This run uses the ASAP7 PDK with modified .lib files. The gates' delay, capacitance and power values were changed, so the results differ from those of the original ASAP7. The other PDK files (.lef, .gds, wire RC) are unchanged.

==> config.mk <==
export PLATFORM = asap7
export DESIGN_NAME = serial_byte_tx_flat
export DESIGN_NICKNAME = d
export VERILOG_FILES = /design/src/rtl/serial_byte_tx_if.sv /design/src/rtl/serial_byte_tx.sv /design/src/flat_wrapper.sv
export SDC_FILE = /design/constraint.sdc
export NUM_CORES = 1
export LEC_CHECK = 0
export BUFFER_PORTS_ARGS = -buffer_cell BUFx2_ASAP7_75t_R
export CORE_UTILIZATION = 35
export CORNER = TC
export DETAILED_ROUTE_END_ITERATION = 10
export MAX_ROUTING_LAYER = M5
export SLEW_MARGIN = 20
export SYNTH_ARGS = -nofsm -noshare
export SYNTH_HDL_FRONTEND = slang
export SYNTH_SLANG_ARGS = --single-unit
export TC_NLDM_LIB_FILES = /design/modified/asap7sc7p5t_AO_RVT_TT_nldm_211120.lib /design/modified/asap7sc7p5t_INVBUF_RVT_TT_nldm_220122.lib /design/modified/asap7sc7p5t_OA_RVT_TT_nldm_211120.lib /design/modified/asap7sc7p5t_SIMPLE_RVT_TT_nldm_211120.lib /design/modified/asap7sc7p5t_SEQ_RVT_TT_nldm_220123.lib
==> constraint.sdc <==
# times in ps, capacitances in fF
create_clock -name clk -period 390 [get_ports clk]
set_input_delay 19.5 -clock clk [delete_from_list [all_inputs] [get_ports clk]]
set_output_delay 19.5 -clock clk [all_outputs]
set_load 1 [all_outputs]
==> src/rtl/serial_byte_tx_if.sv <==
// Byte handshake between a producer and the serial transmit stage.
// The producer drives in_data and in_valid, and the transmitter answers with in_ready.
interface serial_byte_tx_if #(
  parameter int unsigned DATA_W = 8
);
  logic [DATA_W-1:0] in_data;
  logic              in_valid;
  logic              in_ready;

  modport master (output in_data, output in_valid, input in_ready);
  modport slave  (input in_data, input in_valid, output in_ready);
endinterface

==> src/rtl/serial_byte_tx.sv <==
// Serialising transmit stage: a small byte FIFO feeding a start/data/parity/stop framer.
// The line moves one bit per clk. Consecutive frames are sent back to back, with no idle gap.
module serial_byte_tx #(
  parameter int unsigned DATA_W     = 8,
  parameter int unsigned FIFO_DEPTH = 4,
  parameter bit          PARITY_EN  = 1'b0,
  parameter bit          PARITY_ODD = 1'b0,
  parameter int unsigned STOP_BITS  = 1
) (
  input  logic                          clk,
  input  logic                          reset,
  serial_byte_tx_if.slave               s_in,
  output logic                          tx,
  output logic                          busy,
  output logic                          frame_done,
  output logic [$clog2(FIFO_DEPTH):0]   fifo_count
);

  localparam int unsigned PTR_W = $clog2(FIFO_DEPTH);
  localparam int unsigned CNT_W = PTR_W + 1;
  localparam int unsigned BIT_W = $clog2(DATA_W) + 1;

  typedef enum logic [2:0] {
    S_IDLE,
    S_START,
    S_DATA,
    S_PARITY,
    S_STOP
  } state_t;

  // FIFO storage and bookkeeping
  logic [DATA_W-1:0] r_mem [FIFO_DEPTH];
  logic [PTR_W-1:0]  r_wr_ptr;
  logic [PTR_W-1:0]  r_rd_ptr;
  logic [CNT_W-1:0]  r_count;

  // Framer state
  state_t            r_state;
  logic [DATA_W-1:0] r_shift;
  logic              r_par;
  logic [BIT_W-1:0]  r_bit_cnt;
  logic              r_tx;
  logic              r_busy;
  logic              r_frame_done;

  // Next-state signals from the framer
  state_t            w_state_next;
  logic [DATA_W-1:0] w_shift_next;
  logic              w_par_next;
  logic [BIT_W-1:0]  w_bit_cnt_next;
  logic              w_tx_next;
  logic              w_pop;
  logic              w_push;
  logic [DATA_W-1:0] w_head;
  logic              w_have_byte;

  // in_ready depends only on the registered count, so it never waits on in_valid.
  assign s_in.in_ready = (r_count != CNT_W'(FIFO_DEPTH));
  assign w_push        = s_in.in_valid && s_in.in_ready;
  assign w_head        = r_mem[r_rd_ptr];
  assign w_have_byte   = (r_count != '0);

  assign tx         = r_tx;
  assign busy       = r_busy;
  assign frame_done = r_frame_done;
  assign fifo_count = r_count;

  // FIFO data array: written on push only
  // NOTE: the storage array has no reset. The pointers and the count alone decide which entries are valid.
  always_ff @(posedge clk) begin
    if (w_push) r_mem[r_wr_ptr] <= s_in.in_data;
  end

  // FIFO pointers and occupancy. A push and a pop at the same edge leave the count unchanged.
  // NOTE: sequential state uses non-blocking assignments only, so every block samples pre-edge values.
  always_ff @(posedge clk) begin
    if (reset) begin
      r_wr_ptr <= '0;
      r_rd_ptr <= '0;
      r_count  <= '0;
    end else begin
      if (w_push) r_wr_ptr <= r_wr_ptr + PTR_W'(1);
      if (w_pop)  r_rd_ptr <= r_rd_ptr + PTR_W'(1);
      case ({w_push, w_pop})
        2'b10:   r_count <= r_count + CNT_W'(1);
        2'b01:   r_count <= r_count - CNT_W'(1);
        default: r_count <= r_count;
      endcase
    end
  end

  // Framer state register. The line outputs are registered so that they show the state just entered.
  always_ff @(posedge clk) begin
    if (reset) begin
      r_state      <= S_IDLE;
      r_shift      <= '0;
      r_par        <= 1'b0;
      r_bit_cnt    <= '0;
      r_tx         <= 1'b1;
      r_busy       <= 1'b0;
      r_frame_done <= 1'b0;
    end else begin
      r_state      <= w_state_next;
      r_shift      <= w_shift_next;
      r_par        <= w_par_next;
      r_bit_cnt    <= w_bit_cnt_next;
      r_tx         <= w_tx_next;
      r_busy       <= (w_state_next != S_IDLE);
      r_frame_done <= (w_state_next == S_STOP) && (w_bit_cnt_next == BIT_W'(STOP_BITS - 1));
    end
  end

  // Next-state logic, FIFO pop decision, and the line value for the state being entered
  // NOTE: every signal gets a default first, so no path through the case can infer a latch.
  always_comb begin
    w_state_next   = r_state;
    w_shift_next   = r_shift;
    w_par_next     = r_par;
    w_bit_cnt_next = r_bit_cnt;
    w_pop          = 1'b0;

    case (r_state)
      S_IDLE: begin
        if (w_have_byte) begin
          w_pop        = 1'b1;
          w_shift_next = w_head;
          w_par_next   = (^w_head) ^ PARITY_ODD;
          w_state_next = S_START;
        end
      end
      S_START: begin
        w_bit_cnt_next = '0;
        w_state_next   = S_DATA;
      end
      S_DATA: begin
        w_shift_next   = r_shift >> 1;
        w_bit_cnt_next = r_bit_cnt + BIT_W'(1);
        if (r_bit_cnt == BIT_W'(DATA_W - 1)) begin
          w_bit_cnt_next = '0;
          w_state_next   = PARITY_EN ? S_PARITY : S_STOP;
        end
      end
      S_PARITY: begin
        w_bit_cnt_next = '0;
        w_state_next   = S_STOP;
      end
      S_STOP: begin
        w_bit_cnt_next = r_bit_cnt + BIT_W'(1);
        if (r_bit_cnt == BIT_W'(STOP_BITS - 1)) begin
          w_bit_cnt_next = '0;
          if (w_have_byte) begin
            w_pop        = 1'b1;
            w_shift_next = w_head;
            w_par_next   = (^w_head) ^ PARITY_ODD;
            w_state_next = S_START;
          end else begin
            w_state_next = S_IDLE;
          end
        end
      end
      default: w_state_next = S_IDLE;
    endcase

    case (w_state_next)
      S_START:  w_tx_next = 1'b0;
      S_DATA:   w_tx_next = w_shift_next[0];
      S_PARITY: w_tx_next = w_par_next;
      default:  w_tx_next = 1'b1;
    endcase
  end

endmodule
==> src/flat_wrapper.sv <==
// flat-port wrapper written by rule: the top's interface ports become plain ports
module serial_byte_tx_flat 
#(
  parameter int unsigned DATA_W     = 8,
  parameter int unsigned FIFO_DEPTH = 4,
  parameter bit          PARITY_EN  = 1'b0,
  parameter bit          PARITY_ODD = 1'b0,
  parameter int unsigned STOP_BITS  = 1
)
  (clk, reset, tx, busy, frame_done, fifo_count, s_in_in_data, s_in_in_valid, s_in_in_ready);
  serial_byte_tx_if #(.DATA_W(DATA_W)) s_in_i ();
  input  logic clk;
  input  logic reset;
  output logic tx;
  output logic busy;
  output logic frame_done;
  output logic [$clog2(FIFO_DEPTH):0] fifo_count;
  input wire logic [$bits(s_in_i.in_data)-1:0] s_in_in_data;
  input wire logic [$bits(s_in_i.in_valid)-1:0] s_in_in_valid;
  output wire logic [$bits(s_in_i.in_ready)-1:0] s_in_in_ready;
  assign s_in_i.in_data = s_in_in_data;
  assign s_in_i.in_valid = s_in_in_valid;
  assign s_in_in_ready = s_in_i.in_ready;
  serial_byte_tx #(.DATA_W(DATA_W), .FIFO_DEPTH(FIFO_DEPTH), .PARITY_EN(PARITY_EN), .PARITY_ODD(PARITY_ODD), .STOP_BITS(STOP_BITS)) u_core (.clk(clk), .reset(reset), .s_in(s_in_i), .tx(tx), .busy(busy), .frame_done(frame_done), .fifo_count(fifo_count));
endmodule
==> asap7_excerpts/config.mk <==
# Some lines of asap7/config.mk
# The design's config.mk overrides what is set with ?=.
export DONT_USE_CELLS          = *x1p*_ASAP7* *xp*_ASAP7*
export DONT_USE_CELLS          += SDF* ICG*
export MIN_ROUTING_LAYER       ?= M2
export MIN_CLK_ROUTING_LAYER   ?= M4
export MAX_ROUTING_LAYER       ?= M7
==> asap7_excerpts/tech.lef <==
# Some lines of asap7/lef/asap7_tech_1x_201209.lef
LAYER M1
  TYPE ROUTING ;
  DIRECTION VERTICAL ;
  PITCH 0.036 ;
  WIDTH 0.018 ;
END M1
LAYER M2
  TYPE ROUTING ;
  DIRECTION HORIZONTAL ;
  WIDTH 0.018 ;
  PITCH 0.045 0.036 ;
END M2
LAYER M3
  TYPE ROUTING ;
  DIRECTION VERTICAL ;
  PITCH 0.036 ;
  WIDTH 0.018 ;
END M3
LAYER M4
  TYPE ROUTING ;
  DIRECTION HORIZONTAL ;
  PITCH 0.048 ;
  WIDTH 0.024 ;
END M4
LAYER M5
  TYPE ROUTING ;
  DIRECTION VERTICAL ;
  PITCH 0.048 ;
  WIDTH 0.024 ;
END M5
LAYER M6
  TYPE ROUTING ;
  DIRECTION HORIZONTAL ;
  PITCH 0.064 ;
  WIDTH 0.032 ;
END M6
LAYER M7
  TYPE ROUTING ;
  DIRECTION VERTICAL ;
  PITCH 0.064 ;
  WIDTH 0.032 ;
  TYPE ROUTING ;
  DIRECTION VERTICAL ;
END M7
# Some lines of asap7/lef/asap7sc7p5t_28_R_1x_220121a.lef
SITE asap7sc7p5t
  CLASS CORE ;
  SIZE 0.054 BY 0.270 ;
END asap7sc7p5t
==> asap7_excerpts/setRC.tcl <==
# Some lines of asap7/setRC.tcl
# Resistance in kohm and capacitance in fF, per um of wire. Final timing uses extracted values instead.
set_layer_rc -layer M2 -resistance 4.62311E-02 -capacitance 1.84542E-01
set_layer_rc -layer M3 -resistance 3.63251E-02 -capacitance 1.53955E-01
set_layer_rc -layer M4 -resistance 2.03083E-02 -capacitance 1.89434E-01
set_layer_rc -layer M5 -resistance 1.93005E-02 -capacitance 1.71593E-01
set_layer_rc -layer M6 -resistance 1.18619E-02 -capacitance 1.76146E-01
set_layer_rc -layer M7 -resistance 1.25311E-02 -capacitance 1.47030E-01
set_wire_rc -signal -resistance 3.23151E-02 -capacitance 1.73323E-01
set_wire_rc -clock -resistance 5.13971E-02 -capacitance 1.44549E-01
==> asap7_excerpts/modified/cells.lib <==
/* modified .lib (not the original values) */
/* An excerpt, not the whole library; the values are the modified ones that the flow read. It holds,
   for a selection of cell families, the type with the most instances after synthesis (run 1). Some
   cells of the worst setup path after synthesis (run 1) are included. Delay tables are given for
   some arcs of that path, cut to the rows and columns near its slews and loads. Where several
   tables fit an arc's edges, the slowest sets its delay; tables that set no delay on this path are
   left out. Further tables are examples, with their first few index points only. Units and nominal
   conditions, the same in each file, are given once. Other cells, attributes and tables are
   omitted. */
/* /design/modified/asap7sc7p5t_AO_RVT_TT_nldm_211120.lib (modified) */
library (asap7sc7p5t_AO_RVT_TT_nldm_211120) {
  delay_model : table_lookup;
  capacitive_load_unit (1,ff);
  leakage_power_unit : "1pW";
  time_unit : "1ps";
  voltage_unit : "1V";
  input_threshold_pct_fall : 50;
  input_threshold_pct_rise : 50;
  nom_voltage : 0.7;
  output_threshold_pct_fall : 50;
  output_threshold_pct_rise : 50;
  slew_lower_threshold_pct_fall : 10;
  slew_lower_threshold_pct_rise : 10;
  slew_upper_threshold_pct_fall : 90;
  slew_upper_threshold_pct_rise : 90;
  lu_table_template (delay_template_7x7_x1) {
    variable_1 : input_net_transition;
    variable_2 : total_output_net_capacitance;
  }
  power_lut_template (power_template_7x7_x1) {
    variable_1 : input_transition_time;
    variable_2 : total_output_net_capacitance;
  }
  cell (AO21x1_ASAP7_75t_R) {
    area : 0.08748;
    leakage_power () {
      value : 229.319;
    }
    pin (Y) {
      direction : output;
      function : "(A1 * A2) + (B)";
      timing () {
        related_pin : "A1";
        timing_sense : positive_unate;
        timing_type : combinational;
        cell_rise (delay_template_7x7_x1) {
          index_1 ("5, 10, 20");
          index_2 ("0.72, 1.44");
          values ( \
            "15.4822, 18.521", \
            "16.511, 19.5483", \
            "18.4006, 21.4412" \
          );
        }
      }
      internal_power () {
        related_pin : "B";
        when : "(!A1 * !A2)";
        rise_power (power_template_7x7_x1) {
          index_1 ("5, 10");
          index_2 ("0.72, 1.44, 2.88");
          values ( \
            "0.113201, 0.117741, 0.121458", \
            "0.108541, 0.112825, 0.116679" \
          );
        }
      }
    }
    pin (A1) {
      direction : input;
      capacitance : 0.517103;
    }
    pin (A2) {
      direction : input;
      capacitance : 0.530119;
    }
    pin (B) {
      direction : input;
      capacitance : 0.530785;
    }
  }
}
/* /design/modified/asap7sc7p5t_INVBUF_RVT_TT_nldm_220122.lib (modified) */
library (asap7sc7p5t_INVBUF_RVT_TT_nldm_211120) {
  lu_table_template (delay_template_7x7_x1) {
    variable_1 : input_net_transition;
    variable_2 : total_output_net_capacitance;
  }
  cell (BUFx2_ASAP7_75t_R) {
    area : 0.0729;
    leakage_power () {
      value : 218.282;
    }
    pin (Y) {
      direction : output;
      function : "A";
    }
    pin (A) {
      direction : input;
      capacitance : 0.400709;
    }
  }
  cell (BUFx6f_ASAP7_75t_R) {
    area : 0.1458;
    pin (Y) {
      direction : output;
      function : "A";
      timing () {
        related_pin : "A";
        timing_sense : positive_unate;
        timing_type : combinational;
        cell_fall (delay_template_7x7_x1) {
          index_1 ("20, 40");
          index_2 ("2.88, 5.76");
          values ( \
            "18.9218, 20.8962", \
            "24.2736, 26.346" \
          );
        }
      }
    }
    pin (A) {
      direction : input;
      capacitance : 0.902153;
    }
  }
  cell (INVx1_ASAP7_75t_R) {
    area : 0.04374;
    leakage_power () {
      value : 67.018;
    }
    pin (Y) {
      direction : output;
      function : "!A";
      timing () {
        related_pin : "A";
        timing_sense : negative_unate;
        timing_type : combinational;
        cell_rise (delay_template_7x7_x1) {
          index_1 ("5, 10");
          index_2 ("0.72, 1.44, 2.88");
          values ( \
            "5.87108, 8.36506, 13.2392", \
            "7.39446, 9.87351, 14.716" \
          );
        }
      }
    }
    pin (A) {
      direction : input;
      capacitance : 0.613729;
    }
  }
}
/* /design/modified/asap7sc7p5t_OA_RVT_TT_nldm_211120.lib (modified) */
library (asap7sc7p5t_OA_RVT_TT_nldm_211120) {
  lu_table_template (delay_template_7x7_x1) {
    variable_1 : input_net_transition;
    variable_2 : total_output_net_capacitance;
  }
  cell (OA211x2_ASAP7_75t_R) {
    area : 0.11664;
    leakage_power () {
      value : 237.669;
    }
    pin (Y) {
      direction : output;
      function : "(A1 * B * C) + (A2 * B * C)";
      timing () {
        related_pin : "C";
        timing_sense : positive_unate;
        timing_type : combinational;
        when : "(A1 * A2 * B)";
        cell_fall (delay_template_7x7_x1) {
          index_1 ("5, 10, 20");
          index_2 ("1.44, 2.88, 5.76");
          values ( \
            "54.3985, 60.3592, 69.8481", \
            "56.8124, 62.8078, 72.2748", \
            "61.8929, 67.8818, 77.3048" \
          );
        }
      }
    }
    pin (A1) {
      direction : input;
      capacitance : 0.449045;
    }
    pin (A2) {
      direction : input;
      capacitance : 0.475555;
    }
    pin (B) {
      direction : input;
      capacitance : 0.362307;
    }
    pin (C) {
      direction : input;
      capacitance : 0.372098;
    }
  }
  cell (OA22x2_ASAP7_75t_R) {
    area : 0.1458;
    pin (Y) {
      direction : output;
      function : "(A1 * B1) + (A1 * B2) + (A2 * B1) + (A2 * B2)";
      timing () {
        related_pin : "B1";
        timing_sense : positive_unate;
        timing_type : combinational;
        when : "(A1 * !A2 * !B2)";
        cell_fall (delay_template_7x7_x1) {
          index_1 ("5, 10, 20, 40");
          index_2 ("1.44, 2.88");
          values ( \
            "38.3036, 43.7207", \
            "40.2724, 45.6876", \
            "44.0896, 49.4965", \
            "51.4171, 56.8484" \
          );
        }
      }
    }
    pin (A1) {
      direction : input;
      capacitance : 0.503456;
    }
    pin (A2) {
      direction : input;
      capacitance : 0.538994;
    }
    pin (B1) {
      direction : input;
      capacitance : 0.46014;
    }
    pin (B2) {
      direction : input;
      capacitance : 0.510286;
    }
  }
}
/* /design/modified/asap7sc7p5t_SIMPLE_RVT_TT_nldm_211120.lib (modified) */
library (asap7sc7p5t_SIMPLE_RVT_TT_nldm_211120) {
  lu_table_template (delay_template_7x7_x1) {
    variable_1 : input_net_transition;
    variable_2 : total_output_net_capacitance;
  }
  power_lut_template (power_template_7x7_x1) {
    variable_1 : input_transition_time;
    variable_2 : total_output_net_capacitance;
  }
  cell (AND3x1_ASAP7_75t_R) {
    area : 0.08748;
    leakage_power () {
      value : 126.958;
    }
    pin (Y) {
      direction : output;
      function : "(A * B * C)";
      timing () {
        related_pin : "A";
        timing_sense : positive_unate;
        timing_type : combinational;
        cell_rise (delay_template_7x7_x1) {
          index_1 ("5, 10");
          index_2 ("0.72, 1.44");
          values ( \
            "19.4938, 22.8602", \
            "20.6471, 24.0555" \
          );
        }
      }
    }
    pin (A) {
      direction : input;
      capacitance : 0.477702;
    }
    pin (B) {
      direction : input;
      capacitance : 0.447942;
    }
    pin (C) {
      direction : input;
      capacitance : 0.447355;
    }
  }
  cell (NAND2x1_ASAP7_75t_R) {
    area : 0.08748;
    leakage_power () {
      value : 125.905;
    }
    pin (Y) {
      direction : output;
      function : "(!A) + (!B)";
      timing () {
        related_pin : "A";
        timing_sense : negative_unate;
        timing_type : combinational;
        cell_rise (delay_template_7x7_x1) {
          index_1 ("5, 10, 20");
          index_2 ("0.72, 1.44");
          values ( \
            "9.96202, 12.8076", \
            "11.6088, 14.5478", \
            "15.1207, 18.0043" \
          );
        }
      }
      internal_power () {
        related_pin : "B";
        rise_power (power_template_7x7_x1) {
          index_1 ("5, 10");
          index_2 ("0.72, 1.44");
          values ( \
            "0.197773, 0.20564", \
            "0.189992, 0.196156" \
          );
        }
      }
    }
    pin (A) {
      direction : input;
      capacitance : 1.04959;
    }
    pin (B) {
      direction : input;
      capacitance : 1.04975;
    }
  }
  cell (NOR2x1_ASAP7_75t_R) {
    area : 0.08748;
    leakage_power () {
      value : 116.529;
    }
    pin (Y) {
      direction : output;
      function : "(!A * !B)";
      timing () {
        related_pin : "A";
        timing_sense : negative_unate;
        timing_type : combinational;
        cell_rise (delay_template_7x7_x1) {
          index_1 ("5, 10");
          index_2 ("0.72, 1.44");
          values ( \
            "14.9088, 19.4157", \
            "17.3242, 21.8666" \
          );
        }
      }
    }
    pin (A) {
      direction : input;
      capacitance : 0.971319;
    }
    pin (B) {
      direction : input;
      capacitance : 0.986665;
    }
  }
  cell (OR3x1_ASAP7_75t_R) {
    area : 0.08748;
    leakage_power () {
      value : 127.435;
    }
    pin (Y) {
      direction : output;
      function : "(A) + (B) + (C)";
    }
    pin (A) {
      direction : input;
      capacitance : 0.437717;
    }
    pin (B) {
      direction : input;
      capacitance : 0.409266;
    }
    pin (C) {
      direction : input;
      capacitance : 0.409478;
    }
  }
  cell (OR3x2_ASAP7_75t_R) {
    area : 0.10206;
    pin (Y) {
      direction : output;
      function : "(A) + (B) + (C)";
      timing () {
        related_pin : "C";
        timing_sense : positive_unate;
        timing_type : combinational;
        cell_fall (delay_template_7x7_x1) {
          index_1 ("40, 80");
          index_2 ("1.44, 2.88, 5.76");
          values ( \
            "61.0179, 67.0328, 76.6223", \
            "69.825, 76.0033, 85.9023" \
          );
        }
      }
    }
    pin (A) {
      direction : input;
      capacitance : 0.43768;
    }
    pin (B) {
      direction : input;
      capacitance : 0.407823;
    }
    pin (C) {
      direction : input;
      capacitance : 0.429548;
    }
  }
  cell (OR4x1_ASAP7_75t_R) {
    area : 0.10206;
    pin (Y) {
      direction : output;
      function : "(A) + (B) + (C) + (D)";
      timing () {
        related_pin : "D";
        timing_sense : positive_unate;
        timing_type : combinational;
        cell_fall (delay_template_7x7_x1) {
          index_1 ("10, 20, 40");
          index_2 ("0.72, 1.44, 2.88");
          values ( \
            "54.6427, 60.5271, 70.094", \
            "57.346, 63.2607, 72.8267", \
            "62.2937, 68.1912, 77.7087" \
          );
        }
      }
    }
    pin (A) {
      direction : input;
      capacitance : 0.441169;
    }
    pin (B) {
      direction : input;
      capacitance : 0.408373;
    }
    pin (C) {
      direction : input;
      capacitance : 0.405355;
    }
    pin (D) {
      direction : input;
      capacitance : 0.419752;
    }
  }
  cell (XNOR2x2_ASAP7_75t_R) {
    area : 0.16038;
    leakage_power () {
      value : 508.555;
    }
    pin (Y) {
      direction : output;
      function : "(A * B) + (!A * !B)";
      timing () {
        related_pin : "A";
        timing_sense : positive_unate;
        timing_type : combinational;
        when : "B";
        cell_rise (delay_template_7x7_x1) {
          index_1 ("5, 10");
          index_2 ("1.44, 2.88, 5.76");
          values ( \
            "23.9082, 27.943, 34.8722", \
            "25.1688, 29.2031, 36.1336" \
          );
        }
      }
    }
    pin (A) {
      direction : input;
      capacitance : 0.778124;
    }
    pin (B) {
      direction : input;
      capacitance : 0.752278;
    }
  }
}
/* /design/modified/asap7sc7p5t_SEQ_RVT_TT_nldm_220123.lib (modified) */
library (asap7sc7p5t_SEQ_RVT_TT_nldm_220123) {
  lu_table_template (delay_template_7x7) {
    variable_1 : input_net_transition;
    variable_2 : total_output_net_capacitance;
  }
  power_lut_template (passive_power_template_7x1) {
    variable_1 : input_transition_time;
  }
  cell (DFFHQNx1_ASAP7_75t_R) {
    area : 0.2916;
    leakage_power () {
      value : 489.34;
    }
    pin (QN) {
      direction : output;
      function : "IQN";
      timing () {
        related_pin : "CLK";
        timing_sense : non_unate;
        timing_type : rising_edge;
        cell_fall (delay_template_7x7) {
          index_1 ("5, 10");
          index_2 ("1.44, 2.88");
          values ( \
            "73.9185, 86.0596", \
            "76.4551, 88.5973" \
          );
        }
      }
    }
    pin (CLK) {
      direction : input;
      capacitance : 0.41302;
      internal_power () {
        when : "(!D * !QN)";
        fall_power (passive_power_template_7x1) {
          index_1 ("5, 10");
          values ( \
            "0.585314, 0.581813" \
          );
        }
      }
    }
    pin (D) {
      direction : input;
      capacitance : 0.486175;
    }
    ff (IQN,IQNN) {
      clocked_on : "CLK";
      next_state : "!D";
    }
  }
}
Results with the modified .lib:
; Word-level counts from Yosys, hierarchy flattened
; Memory sizes are Yosys's and may differ from the RTL's. A register that Yosys moved wholly into a read port is not among the register bits.
; Index checks and enable logic that the tools add are counted.
[totals]
ff_bits = 26
ram_bits = 32
inputBits = 11
elab_cells = 65
n_memories = 1
[mem_list]
columns = name, depth, word_bits, read_ports, rd_clocked_by_memory_dff, write_ports, line_no
row1 = u_core.r_mem, 4, 8, 1, 1, 1, serial_byte_tx.sv:32  ; logic [DATA_W-1:0] r_mem [FIFO_DEPTH];
[classes]
n_addsub = 5
n_eq_ne = 13
n_mux = 23
reduce_logical = 12
[op_table]
columns = operator, n
row1 = $pmux W8 S3, 1
row2 = $mux W8, 2
row3 = $pmux W3 S5, 1
row4 = $eq A3 B2 Y1 const B, 4
row5 = $pmux W4 S3, 1
row6 = $mux W3, 3
row7 = $reduce_bool A3 Y1, 3
row8 = $logic_not A4 Y1, 2
row9 = $mux W4, 2
row10 = $reduce_xor A8 Y1, 1
row11 = $mux W1, 7
row12 = $eq A3 B1 Y1 const B, 2
row13 = $eq A3 B3 Y1 const B, 2
row14 = $pmux W3 S2, 1
row15 = $add A2 B1 Y2 const B, 2
row16 = $add A4 B1 Y4 const B, 1
row17 = $eq A4 B3 Y1 const B, 1
row18 = $mux W2, 2
row19 = $pmux W1 S2, 2
row20 = $add A3 B1 Y3 const B, 1
row21 = $logic_not A3 Y1, 1
row22 = $ne A3 B3 Y1 const B, 1
row23 = $pmux W1 S3, 1
row24 = $sub A3 B1 Y3 const B, 1
row25 = 7 further kinds, 8

; Depth between registers and ports, before layout
; Gate-level depths: netlist (run 1).
[logic_depth]
ltp_word = 6
depth_mapped = 9
depth_no_buf = 5

; Worst setup path before layout (run 1)
; Ideal clock, no wire load.
[synth_timing]
kind = register to register
start = reg u_core.r_bit_cnt[2]
end = reg u_core.r_frame_done, in the netlist u_core.frame_done
setup_ps = 6.9
arrival_time_ps = 359.7
required_time_ps = 383.1
path_slack_ps = 23.4
path_stages_with_launch = 7
n_path_buf = 1
synth_period_minus_slack_ps = 366.6
path_cell_list = DFFHQNx1 > OR3x2 > OR4x1 > OA21x2 > OA22x2 > OA211x2 > BUFx6f
[synth_via]
elab_chain_len = 5
[synth_lines]
columns = element, line_no
row1 = "start, declared", serial_byte_tx.sv:41  ; logic [BIT_W-1:0] r_bit_cnt;
row2 = "start signal, assigned", serial_byte_tx.sv:106  ; r_bit_cnt <= w_bit_cnt_next;
row3 = "$add A4 B1 Y4, or another cell as far along", "serial_byte_tx.sv:137, serial_byte_tx.sv:148"
row4 = "$mux W4, or another cell as far along", serial_byte_tx.sv:138  ; if (r_bit_cnt == BIT_W'(DATA_W - 1)) begin
row5 = $pmux W4 S3 or $pmux W3 S5 (tied branches), serial_byte_tx.sv:122  ; case (r_state)
row6 = $logic_not A4 Y1 or $eq A3 B3 Y1 (tied branches), serial_byte_tx.sv:109  ; r_frame_done <= (w_state_next == S_STOP) && (w_bit_cnt_next == BIT_W'(STOP_BITS - 1));
row7 = $logic_and A1 B1 Y1 (*), serial_byte_tx.sv:109
row8 = "end signal, assigned", serial_byte_tx.sv:109
row9 = "end, declared", serial_byte_tx.sv:44  ; logic r_frame_done;
; Every way passes the cells marked *; elsewhere a longest branch is shown, timed or not.
; A chain may end at the register's enable or synchronous reset.

; Worst setup path in the final report (run 1)
[layout_timing]
start = reg u_core.r_count[1], in the netlist u_core.fifo_count[1]
end = mem u_core.r_mem[2][1]
[layout_via]
elab_chain_len = 4
[layout_lines]
columns = element, line_no
row1 = "start, declared", serial_byte_tx.sv:35  ; logic [CNT_W-1:0] r_count;
row2 = "start signal, assigned", serial_byte_tx.sv:85  ; 2'b10: r_count <= r_count + CNT_W'(1);
row3 = "start signal, assigned", serial_byte_tx.sv:86  ; 2'b01: r_count <= r_count - CNT_W'(1);
row4 = "start signal, assigned", serial_byte_tx.sv:87  ; default: r_count <= r_count;
row5 = $ne A3 B3 Y1, serial_byte_tx.sv:58  ; assign s_in.in_ready = (r_count != CNT_W'(FIFO_DEPTH));
row6 = $logic_and A1 B1 Y1, serial_byte_tx.sv:59  ; assign w_push = s_in.in_valid && s_in.in_ready;
row7 = $mux W1, serial_byte_tx.sv:71  ; if (w_push) r_mem[r_wr_ptr] <= s_in.in_data;
row8 = $mux W1 (not written as such), serial_byte_tx.sv:71
row9 = "end, declared", serial_byte_tx.sv:32
; No other way between the ends.

; Cells and area after synthesis (run 1), for the excerpt's cell types
[synth_cell_usage]
columns = lib_cell, n, area_um2
row1 = DFFHQNx1, 59, 17.204
row2 = AO21x1, 42, 3.674
row3 = INVx1, 39, 1.706
row4 = NAND2x1, 35, 3.062
row5 = BUFx2, 31, 2.260
row6 = NOR2x1, 30, 2.624
row7 = OA211x2, 25, 2.916
row8 = AND3x1, 14, 1.225
row9 = OR3x1, 14, 1.225
row10 = BUFx6f, 5, 0.729
row11 = XNOR2x2, 4, 0.642
row12 = OR4x1, 4, 0.408
row13 = OA22x2, 2, 0.292
row14 = OR3x2, 1, 0.102
row15 = other types (12), 49, 5.307
row16 = all cells, 354, 43.376

; Worst setup path after synthesis (run 1), arc by arc
; Ideal clock, no wire load.
[synth_launch]
kind = register to register
launch_clk_at_ps = 0.0
[synth_arcs]
columns = lib_cell, arc, edge_in_out, in_slew_ps, output_load_fF, cell_delay_ps, out_arrival_ps
row1 = DFFHQNx1, CLK->QN, rise->fall, 0.0, 2.76, 82.5, 82.5
row2 = OR3x2, C->Y, fall->fall, 49.9, 3.80, 72.3, 154.9
row3 = OR4x1, D->Y, fall->fall, 33.4, 0.52, 59.0, 213.9
row4 = OA21x2, B->Y, fall->fall, 18.4, 0.46, 29.0, 242.8
row5 = OA22x2, B1->Y, fall->fall, 12.9, 1.35, 41.1, 283.9
row6 = OA211x2, C->Y, fall->fall, 17.8, 0.90, 58.5, 342.4
row7 = BUFx6f, A->Y, fall->fall, 20.2, 0.48, 17.3, 359.7
[synth_path_end]
arrival_time_ps = 359.7
required_time_ps = 383.1
path_slack_ps = 23.4

Results with the modified .lib:
==> results of run 1 <==
cells by family after synthesis:
group	after synthesis	share of synthesized area, %
and+or+nand+nor	116	24.0
AOI/OAI and AO/OA	96	23.0
buffers and inverters	78	11.5
DFF	59	39.7
xor gates and xnor gates	5	1.85
repair_timing:
| item | in CTS | in global routing |
|---|---|---|
| setup buffers | 0 | 0 |
| endpoints found under the hold margin | 35 | 0 |
| hold buffers | 17 | 0 |
layout by cell type (no fill, tap or decap), types with 2 or more instances in the layout:
cell | netlist | final
AND2x2 | 5 | 5
OR4x1 | 4 | 4
NOR2x1 | 30 | 30
AND3x1 | 14 | 14
AND4x1 | 10 | 10
OR3x1 | 14 | 14
BUFx2 | 31 | 34
AOI21x1 | 4 | 4
AO21x1 | 42 | 42
BUFx3 | 2 | 12
XNOR2x2 | 4 | 4
OAI21x1 | 7 | 7
OA21x2 | 7 | 7
INVx1 | 39 | 39
OA211x2 | 25 | 25
BUFx4f | 1 | 2
NAND2x1 | 35 | 35
OAI22x1 | 2 | 2
DFFHQNx1 | 59 | 58
BUFx4 | 0 | 10
AO32x1 | 7 | 7
OR2x2 | 2 | 2
OA22x2 | 2 | 2
worst reg2reg max path, delay by kind of cell (launching register included):
family	cells	stage delay, ps
simple gates	3	154
flops	1	103
compound gates	2	93
metal layers:
metal  wire, um  global-route usage, %  part of all wire [%]
M7            0                      -                     0
M6            0                      -                     0
M3          345                   10.2                    46
M4           39                   1.31                   5.2
M2          335                   12.7                    45
M5           23                   2.31                   3.1
stage by stage:
stage / hold WS, ps / util, % / cell area, sq um
2_1_floorplan: 21.6 / - / 43.4
6_report: 1.29 / 39.7 / 47.5
5_1_grt: 1.93 / 39.7 / 47.5
4_1_cts: 0.963 / 39.7 / 47.5
3_3_place_gp: 41.3 / 37.5 / 44.9
3_5_place_dp: 41.5 / 37.5 / 44.9
state kept, by name, summed over array words and instances (netlist names), named ones only:
name               cells
u_core.r_mem          32
u_core.r_shift         8
u_core.r_bit_cnt       4
u_core.fifo_count      3
u_core.r_state         3
u_core.r_rd_ptr        2
u_core.r_wr_ptr        2
u_core.busy            1
u_core.frame_done      1
u_core.tx              1
layout make-up:
type | instances | area, sq um
sequential | 59 | 17.2
tap | 80 | 2.33
fill | 628 | 72.0
timing repair buffer | 47 | 3.67
clock inverter | 2 | 0.146
multi-input combinational | 217 | 21.2
inverter | 39 | 1.71
clock buffer | 12 | 1.25
cells in the mapped netlist:
| library cell | n |
|---|---|
| OR3x2 | 1 |
| DFFHQNx1 | 59 |
| OR2x2 | 2 |
| INVx1 | 39 |
| XNOR2x2 | 4 |
| OR4x1 | 4 |
| AND2x2 | 5 |
| OA21x2 | 7 |
| BUFx6f | 5 |
| OR3x1 | 14 |
| BUFx4f | 1 |
| OA22x2 | 2 |
| XOR2x2 | 1 |
| AND3x1 | 14 |
| AND4x2 | 1 |
| NOR2x1 | 30 |
| AOI21x1 | 4 |
| OAI22x1 | 2 |
| BUFx2 | 31 |
| OAI21x1 | 7 |
| AND4x1 | 10 |
| BUFx3 | 2 |
| NAND2x1 | 35 |
| OA211x2 | 25 |
| AO32x1 | 7 |
| AO21x1 | 42 |
report_power, final:
part / switching, W / internal, W / leakage [nW]
Clock: 0.0000561 / 0.0000529 / 2.55
Combinational: 0.000120 / 0.000174 / 39.0
Sequential: 0.0000411 / 0.000283 / 28.5
Total: 0.000217 / 0.000510 / 70.1
how the worst max path moves through the flow:
stage	start	end	slack, ps	cells past startpoint
2_1_floorplan	u_core.r_bit_cnt[2]	u_core.frame_done	23	6
3_3_place_gp	u_core.r_bit_cnt[1]	u_core.frame_done	48	5
3_5_place_dp	u_core.fifo_count[1]	u_core.r_mem[2][1]	44	5
4_1_cts	u_core.fifo_count[1]	u_core.r_mem[2][1]	41	5
5_1_grt	u_core.fifo_count[1]	u_core.r_mem[2][1]	23	5
6_report	u_core.fifo_count[1]	u_core.r_mem[2][1]	36	5
==> metrics.cfg, run 1 <==
[status]
status=finished, final reports clean

[sta]
finalMaxSlewViolations=0
post_layout_worst_setup_margin_ps=35.9
max-slew-margin-rel_pct=60.7
final_tns_setup_ps=0
timing.final.crit_period_ps=354
timing.clock.skew_ps=2.95
rsz0062_at_grt=false
worst_slew_pin_slew_ps=126
hold_viol=0
fin_crit_sh_pct=90.8
timing.fmax_mhz=2820
setup_violations=0

[critical_path]
timing_worst_setup_path_type=reg -> reg
timing.critical_path.arrival_ps=400
startpoint_type=register
crit_chain=NAND2x1 -> OA21x2 -> AND3x1 -> NOR2x1 -> AO21x1
critPathSlowestCell=DFFHQNx1
r2r.worst_path.cells=5
timing.rr.start=u_core.fifo_count[1]
rr_endpoint=u_core.r_mem[2][1]
critical_path.n_buffers_inverters=0
cpPeakStageDelay_ps=103
minimum_setup_slack_among_reg_to_reg_paths_ps=36
cpLargestDelayFamily=simple AND/OR/NAND/NOR gates
setup.worst_path.end_class=register
cp.required_ps=436
timing.critical_path.fanout_max=16

[clocking]
htree_levels=3
clk_latency_ps=51
cts-buffers-inserted=9
cts_root_buf=BUFx4
clk_path_buf_depth=2
post_cts.resized_instances=0
clk_pin_slew_ps=16
cts.sink_count=59
tritoncts=done

[floorplanning]
fp-row-count=40
die_area_sq_um=172
initial_core_utilization_pct=36.3
fp.coreArea_sq_um=120
fp.dieH_um=13.1
die_width_um=13.1
top_level_ports=18

[global_route]
overflow=0
largest_net_degree_at_the_start_of_global_routing=21
first_global_vias=2758
grt_usage_pct=7.03
grt_pass1_wl_mm=1.24

[job]
drv_cap=0

[routing]
detailedRoute.firstIterationViolations=53
finalWirelength_um=743
drt-pass1-iter-count=4
dr_total_vias=2916
vias_per_cell=6.39
wire_per_inst_um=1.63
route.antenna.remaining_nets=0
remaining_drc_errors=0

[placed_design]
port_buffer_count=17
gp_routability_congestion=0.518
placement.setup.worst_slack_ps=43.8
post-dp-hpwl_um=527
post-place-cells=425

[logic_synthesis]
post-synth-top-area-cell=DFFHQNx1
syn_inst=354
synth.avg_cell_area_sq_um=0.123
synth_cell_types=26
synth.yosys.seq_area_share_pct=39.7
ys.warnings.count=1
synth.net_count=365
post-synth-top-area-fraction_pct=39.7
ys_top_cells_by_area=DFFHQNx1 (40%), AO21x1 (8.5%), NAND2x1 (7.1%)
syn-cell-area_sq_um=43.4
ys_ff_latch=59

[cells_and_area]
area_growth_syn_to_layout_pct=9.54
final_standard_cell_count_with_taps_included_and_fillers_excluded=456
finish.net_count=384
antenna-diode-count=0
drive_above_1_share_pct=29.3

[power_and_ir_drop]
leakagePower_nw=70.1
power-per-cell-area_nw_per_um2=15300
design_power_total_w=0.000727
power.ir.vdd_worst_v=0.00343

[hold_path]
hold_depth=3
min-delay-start=reset
hold-path-endpoint=u_core.r_bit_cnt[2]
worstHoldPathType=in -> reg

No activity file was read; power rests on OpenSTA's default activity.
==> run 2, diff against run 1 <==
Settings changed: CELL_PAD_IN_SITES_DETAIL_PLACEMENT set to 0, CELL_PAD_IN_SITES_GLOBAL_PLACEMENT set to 2, PLACE_DENSITY_LB_ADDON set to 0.1.
Results with the modified .lib:
==> run 2 against run 1 <==
Against the previous run: die area unchanged; clock skew about the same; hold slack better by 1.0 ps; non-clock buffer count up 2; global-route usage up 0.70 points; via count down 0.75%; clock power up 11%; first-iteration DRC count up 5.7%; final cell count up 0.88%; utilization up 0.35 points; critical endpoint is now u_core.frame_done.
==> metrics.cfg, run 2 (synthesized netlist as in run 1, its figures left out) <==
[sta]
setup_violations=0
hold_viol=0
worst_slew_pin_slew_ps=107
timing.final.crit_period_ps=343
max-slew-margin-rel_pct=66.6
timing.fmax_mhz=2920
final_tns_setup_ps=0
rsz0062_at_grt=false
finalMaxSlewViolations=0
fin_crit_sh_pct=87.9
timing.clock.skew_ps=2.97

[floorplanning]
die_width_um=13.1
die_area_sq_um=172
top_level_ports=18
initial_core_utilization_pct=36.3
fp-row-count=40
fp.dieH_um=13.1
fp.coreArea_sq_um=120

[clocking]
cts_root_buf=BUFx4
tritoncts=done
cts_setup_buffers=0
cts-buffers-inserted=9
clk_pin_slew_ps=17
clk_path_buf_depth=2
clk_latency_ps=51
post_cts.resized_instances=0
htree_levels=3
cts.sink_count=59

[critical_path]
timing.rr.start=u_core.r_bit_cnt[2]
critPathSlowestCell=DFFHQNx1
setup.worst_path.end_class=register
crit_start=u_core.r_bit_cnt[2]
startpoint_type=register
crit_chain=OR3x2 -> OR4x1 -> OA21x2 -> OA22x2 -> OA211x2
timing_worst_setup_path_type=reg -> reg
cpPeakStageDelay_ps=75
timing.critical_path.fanout_max=5
cp.required_ps=435
timing.critical_path.arrival_ps=388

[routing]
remaining_drc_errors=0
route.antenna.remaining_nets=0
dr_total_vias=2894
drt-pass1-iter-count=4
detailedRoute.firstIterationViolations=56
finalWirelength_um=813
wire_per_inst_um=1.77
vias_per_cell=6.29

[power_and_ir_drop]
power-per-cell-area_nw_per_um2=15400
power.ir.vdd_worst_v=0.00459
leakagePower_nw=71.1

[cells_and_area]
final_standard_cell_count_with_taps_included_and_fillers_excluded=460
drive_above_1_share_pct=30.0
finish.net_count=386
layout.cells.most_common=DFFHQNx1
area_growth_syn_to_layout_pct=10.5
largest-register=u_core.r_mem
largest_register_ffs=32
mostFrequentLayoutCells=DFFHQNx1 (58), AO21x1 (42), INVx1 (39)
fillerInstances=611
layout_top_registers=u_core.r_mem x32, u_core.r_shift x8, u_core.r_bit_cnt x4
antenna-diode-count=0

[global_route]
grt_usage_pct=7.73
grt_pass1_wl_mm=1.31
first_global_vias=2623
overflow=0
largest_net_degree_at_the_start_of_global_routing=29

[status]
status=finished, final reports clean

[placed_design]
post-place-cells=427
gp_routability_congestion=0.532
port_buffer_count=17
post-dp-hpwl_um=561

[hold_path]
min-delay-start=reset
worstHoldPathType=in -> reg

[job]
drv_cap=0

## run 2: cell types whose count changed in the layout (fill, tap and decap cells not counted), sizes merged
cell,previous run,this run
BUF,59,64
INV,41,40
## run 2: report_power, final
part           switching [W]  internal [W]  total, W
registers          0.0000384      0.000283  0.000321
logic               0.000124      0.000174  0.000298
clock network      0.0000567     0.0000642  0.000121
## run 2: final cells by class
class	count	area, sq um	area share (%)
Multi-Input combinational cell	217	21.2	44.2
Sequential cell	59	17.2	35.9
Timing Repair Buffer	49	3.85	8.03
Tap cell	80	2.33	4.87
Inverter	39	1.71	3.56
Clock buffer	15	1.59	3.32
Clock inverter	1	0.0583	0.122
## run 2: per-stage QoR
stage / area (sq um) / utilization, % / hold WS, ps / power [W] / worst slack (ps)
final: 47.9 / 40.1 / 2.30 / 0.000740 / 47.0
after global routing: 47.9 / 40.1 / 1.66 / 0.000771 / 38.9
after CTS: 47.9 / 40.1 / 2.12 / 0.000746 / 47.0
after detailed placement: 45.1 / 37.7 / 40.9 / 0.000624 / 49.2
after global placement: 45.1 / 37.7 / 40.8 / 0.000626 / 52.6
after floorplan: 43.4 / - / 21.6 / 0.000599 / 23.4
## run 2: routing by layer
layer  up-vias  routed length [um]  track usage (%)
M1        1227                   -                -
M3          69                 375             10.5
M6           0                   0                -
M7           -                   0                -
M5           0                  24             2.66
M2        1576                 386             14.4
M4          22                  27             1.67
## run 2: worst paths after layout
kind                    endpoint  slack (ps)  cells after the start
max            u_core.frame_done          47                      5
min          u_core.r_bit_cnt[3]           2                      3
max reg2reg    u_core.frame_done          47                      5
min reg2reg   u_core.r_mem[3][2]          78                      2
## run 2: worst max-delay path: cells and delay by family, from the launching register on
kind | cells | cell delay, ps
AOI/OAI and AO/OA | 3 | 130
DFF | 1 | 75
and+or+nand+nor | 2 | 131
## run 2: repair_timing
action                                 in CTS  in global routing
setup endpoints to repair                   0                  0
endpoints found under the hold margin      35                  0
hold buffers                               17                  0
==> run 3, diff against run 2 <==
Settings changed: ABC_AREA set to 1, CORE_UTILIZATION 35 to 40.
Results with the modified .lib:
==> run 3 against run 2 <==
Against the previous run: sequential power is 2% lower; critical path type unchanged; first-iteration DRC count decreased by 75%; highest routed layer unchanged; combinational power increased by 31%; clock skew shrank 0.14 ps; routed wire length down 0.98%; register-to-register slack better by 41 ps; hold slack gained 1.6 ps; final cell count grew 5.7%.
==> metrics.cfg, run 3 <==
[status]
status=finished, final reports clean

[sta]
timing.fmax_mhz=3310
worst_slew_pin_slew_ps=138
timing.clock.skew_ps=2.83
rsz0062_at_grt=false
finalMaxSlewViolations=0
timing.final.crit_period_ps=302
hold_viol=0
final_tns_setup_ps=0
fin_crit_sh_pct=77.5
max-slew-margin-rel_pct=56.8
setup_violations=0

[routing]
detailedRoute.firstIterationViolations=14
wire_per_inst_um=1.66
m4_length_um=30
remaining_drc_errors=0
finalWirelength_um=805
route.antenna.remaining_nets=0
dr_total_vias=2969
drt-pass1-iter-count=2
vias_per_cell=6.11
m3_wirelength_um=359
m2Wirelength_um=396

[cells_and_area]
layout.cells.most_common=AOI21x1
layout_top_registers=u_core.r_mem x32, u_core.r_shift x8, u_core.r_bit_cnt x4
drive_above_1_share_pct=24.5
final_standard_cell_count_with_taps_included_and_fillers_excluded=486
finish.net_count=416
area_growth_syn_to_layout_pct=8.98
largest_register_ffs=32
mostFrequentLayoutCells=AOI21x1 (63), DFFHQNx1 (59), INVx1 (55)
layout.core_utilization_pct=44.8
largest-register=u_core.r_mem
antenna-diode-count=0

[hold_path]
hold-path-endpoint=u_core.fifo_count[1]
worstHoldPathType=in -> reg
min-delay-start=reset
hold_depth=2

[placed_design]
post-place-cells=456
gp_routability_congestion=0.552
port_buffer_count=17
post-dp-hpwl_um=567

[logic_synthesis]
syn-cell-area_sq_um=46.3
synth.yosys.seq_area_share_pct=37.2
synth.net_count=390
synth_cell_types=29
ys_ff_latch=59
synth_common_cells=AOI21x1 (63), DFFHQNx1 (59), INVx1 (55)
cell_with_the_most_instances_after_synthesis=AOI21x1
ys_top_cells_by_area=DFFHQNx1 (37%), AOI21x1 (16%), AO21x1 (7.0%)
synth.avg_cell_area_sq_um=0.122
syn_inst=379
post-synth-top-area-fraction_pct=37.2
ys.warnings.count=1
synthArstFlopShare_pct=0
post-synth-top-area-cell=DFFHQNx1
postSynth.topFlopCell=DFFHQNx1

[floorplanning]
fp.dieH_um=12.8
initial_core_utilization_pct=41.1
die_width_um=12.8
fp-row-count=39
die_area_sq_um=163
top_level_ports=18
fp.coreArea_sq_um=113

[power_and_ir_drop]
power-per-cell-area_nw_per_um2=16100
power.switching_fraction_pct=37.3
power.ir.vdd_worst_v=0.00436
seq_power_share_pct=38.7
pwr-share-comb_pct=48.1
internal-power_w=0.000508
leakagePower_nw=71.9
p_switching_w=0.000302
pwr-share-clk_pct=13.2
design_power_total_w=0.000810

[critical_path]
crit_chain=AND2x2 -> AOI21x1 -> AND3x1 -> NOR2x1 -> AO21x1
timing.rr.start=u_core.fifo_count[1]
timing.critical_path.arrival_ps=348
cp.required_ps=435
setup.worst_path.end_class=register
critPathSlowestCell=DFFHQNx1
critical_path.n_buffers_inverters=0
minimum_setup_slack_among_reg_to_reg_paths_ps=88
r2r.worst_path.cells=5
timing_worst_setup_path_type=reg -> reg
cpLargestDelayFamily=simple AND/OR/NAND/NOR gates
rr_endpoint=u_core.r_mem[2][5]
cpPeakStageDelay_ps=89
timing.critical_path.fanout_max=16
startpoint_type=register
crit_path_cell_count=5

[global_route]
overflow=0
grt_pass1_wl_mm=1.33
grt_usage_pct=8.54
largest_net_degree_at_the_start_of_global_routing=19
first_global_vias=2788

[clocking]
cts-buffers-inserted=9
cts.sink_count=59
tritoncts=done
cts_root_buf=BUFx4
htree_levels=3
cts_setup_buffers=0
clk_latency_ps=51
clk_path_buf_depth=2
clk_pin_slew_ps=16

[job]
drv_cap=0

==> run 3: cell count changes after synthesis, moves of 7 or more <==
cell     change
OR3x1       -10
OA211x2     -25
NAND2x1     -10
AO32x1       -7
BUFx2       -25
INVx1       +16
AND4x1      -10
AOI21x1     +59
AND2x2      +21
==> run 3: through the flow <==
step	worst slack (ps)	cell area, sq um	hold WS, ps
finish	87.8	50.4	3.87
global route	73.0	50.4	2.04
CTS	88.8	50.4	1.28
detailed placement	86.0	47.9	40.5
global placement	88.9	47.9	40.5
floorplan	116	46.3	21.6
==> run 3: cell families after synthesis <==
group                     count (synthesis)  share of synthesized area (%)
AOI/OAI and AO/OA                       114                           26.7
buffers and inverters                    83                           10.8
DFF                                      59                           37.2
and+or+nand+nor                         121                           24.6
xor gates and xnor gates                  2                          0.693
==> run 3: worst max path at each step <==
| stage | start | to | slack, ps |
|---|---|---|---|
| 2_1_floorplan | u_core.r_bit_cnt[0] | register | 116 |
| 3_3_place_gp | u_core.r_state[2] | u_core.r_shift[5] | 89 |
| 3_5_place_dp | u_core.r_state[2] | u_core.r_shift[6] | 86 |
| 4_1_cts | u_core.fifo_count[1] | u_core.r_mem[2][2] | 89 |
| 5_1_grt | u_core.fifo_count[1] | u_core.r_mem[2][4] | 73 |
| 6_report | u_core.fifo_count[1] | u_core.r_mem[2][5] | 88 |
==> run 3: power by group through the flow <==
stage          Clock, W  Sequential [W]  Combinational (W)
3_5_place_dp          0        0.000321           0.000390
4_1_cts        0.000109        0.000314           0.000393
6_report       0.000107        0.000314           0.000389
2_1_floorplan         0        0.000314           0.000371
3_3_place_gp          0        0.000321           0.000388
5_1_grt        0.000115        0.000317           0.000414
==> run 3: per-layer routing <==
layer	share of wire [%]	track usage, %	vias up
M1	-	-	1252
M2	49	16.8	1624
M3	45	11.5	72
M4	3.7	1.85	21
M5	2.4	2.23	0
M6	0	-	0
M7	0	-	-
==> run 3: final cells by class <==
cell class	count	area [sq um]
fillers	640	62.2
multi-input cells	237	24.1
flip-flops and latches	59	17.2
inverters	61	2.80
repair buffers	37	2.76
well taps	78	2.27
clock buffers	11	1.14
clock inverters	3	0.190
==> run 3: timing repair <==
item                      CTS  global route
hold buffers               16             0
gates resized for setup     0             0
hold endpoints to repair   32             0
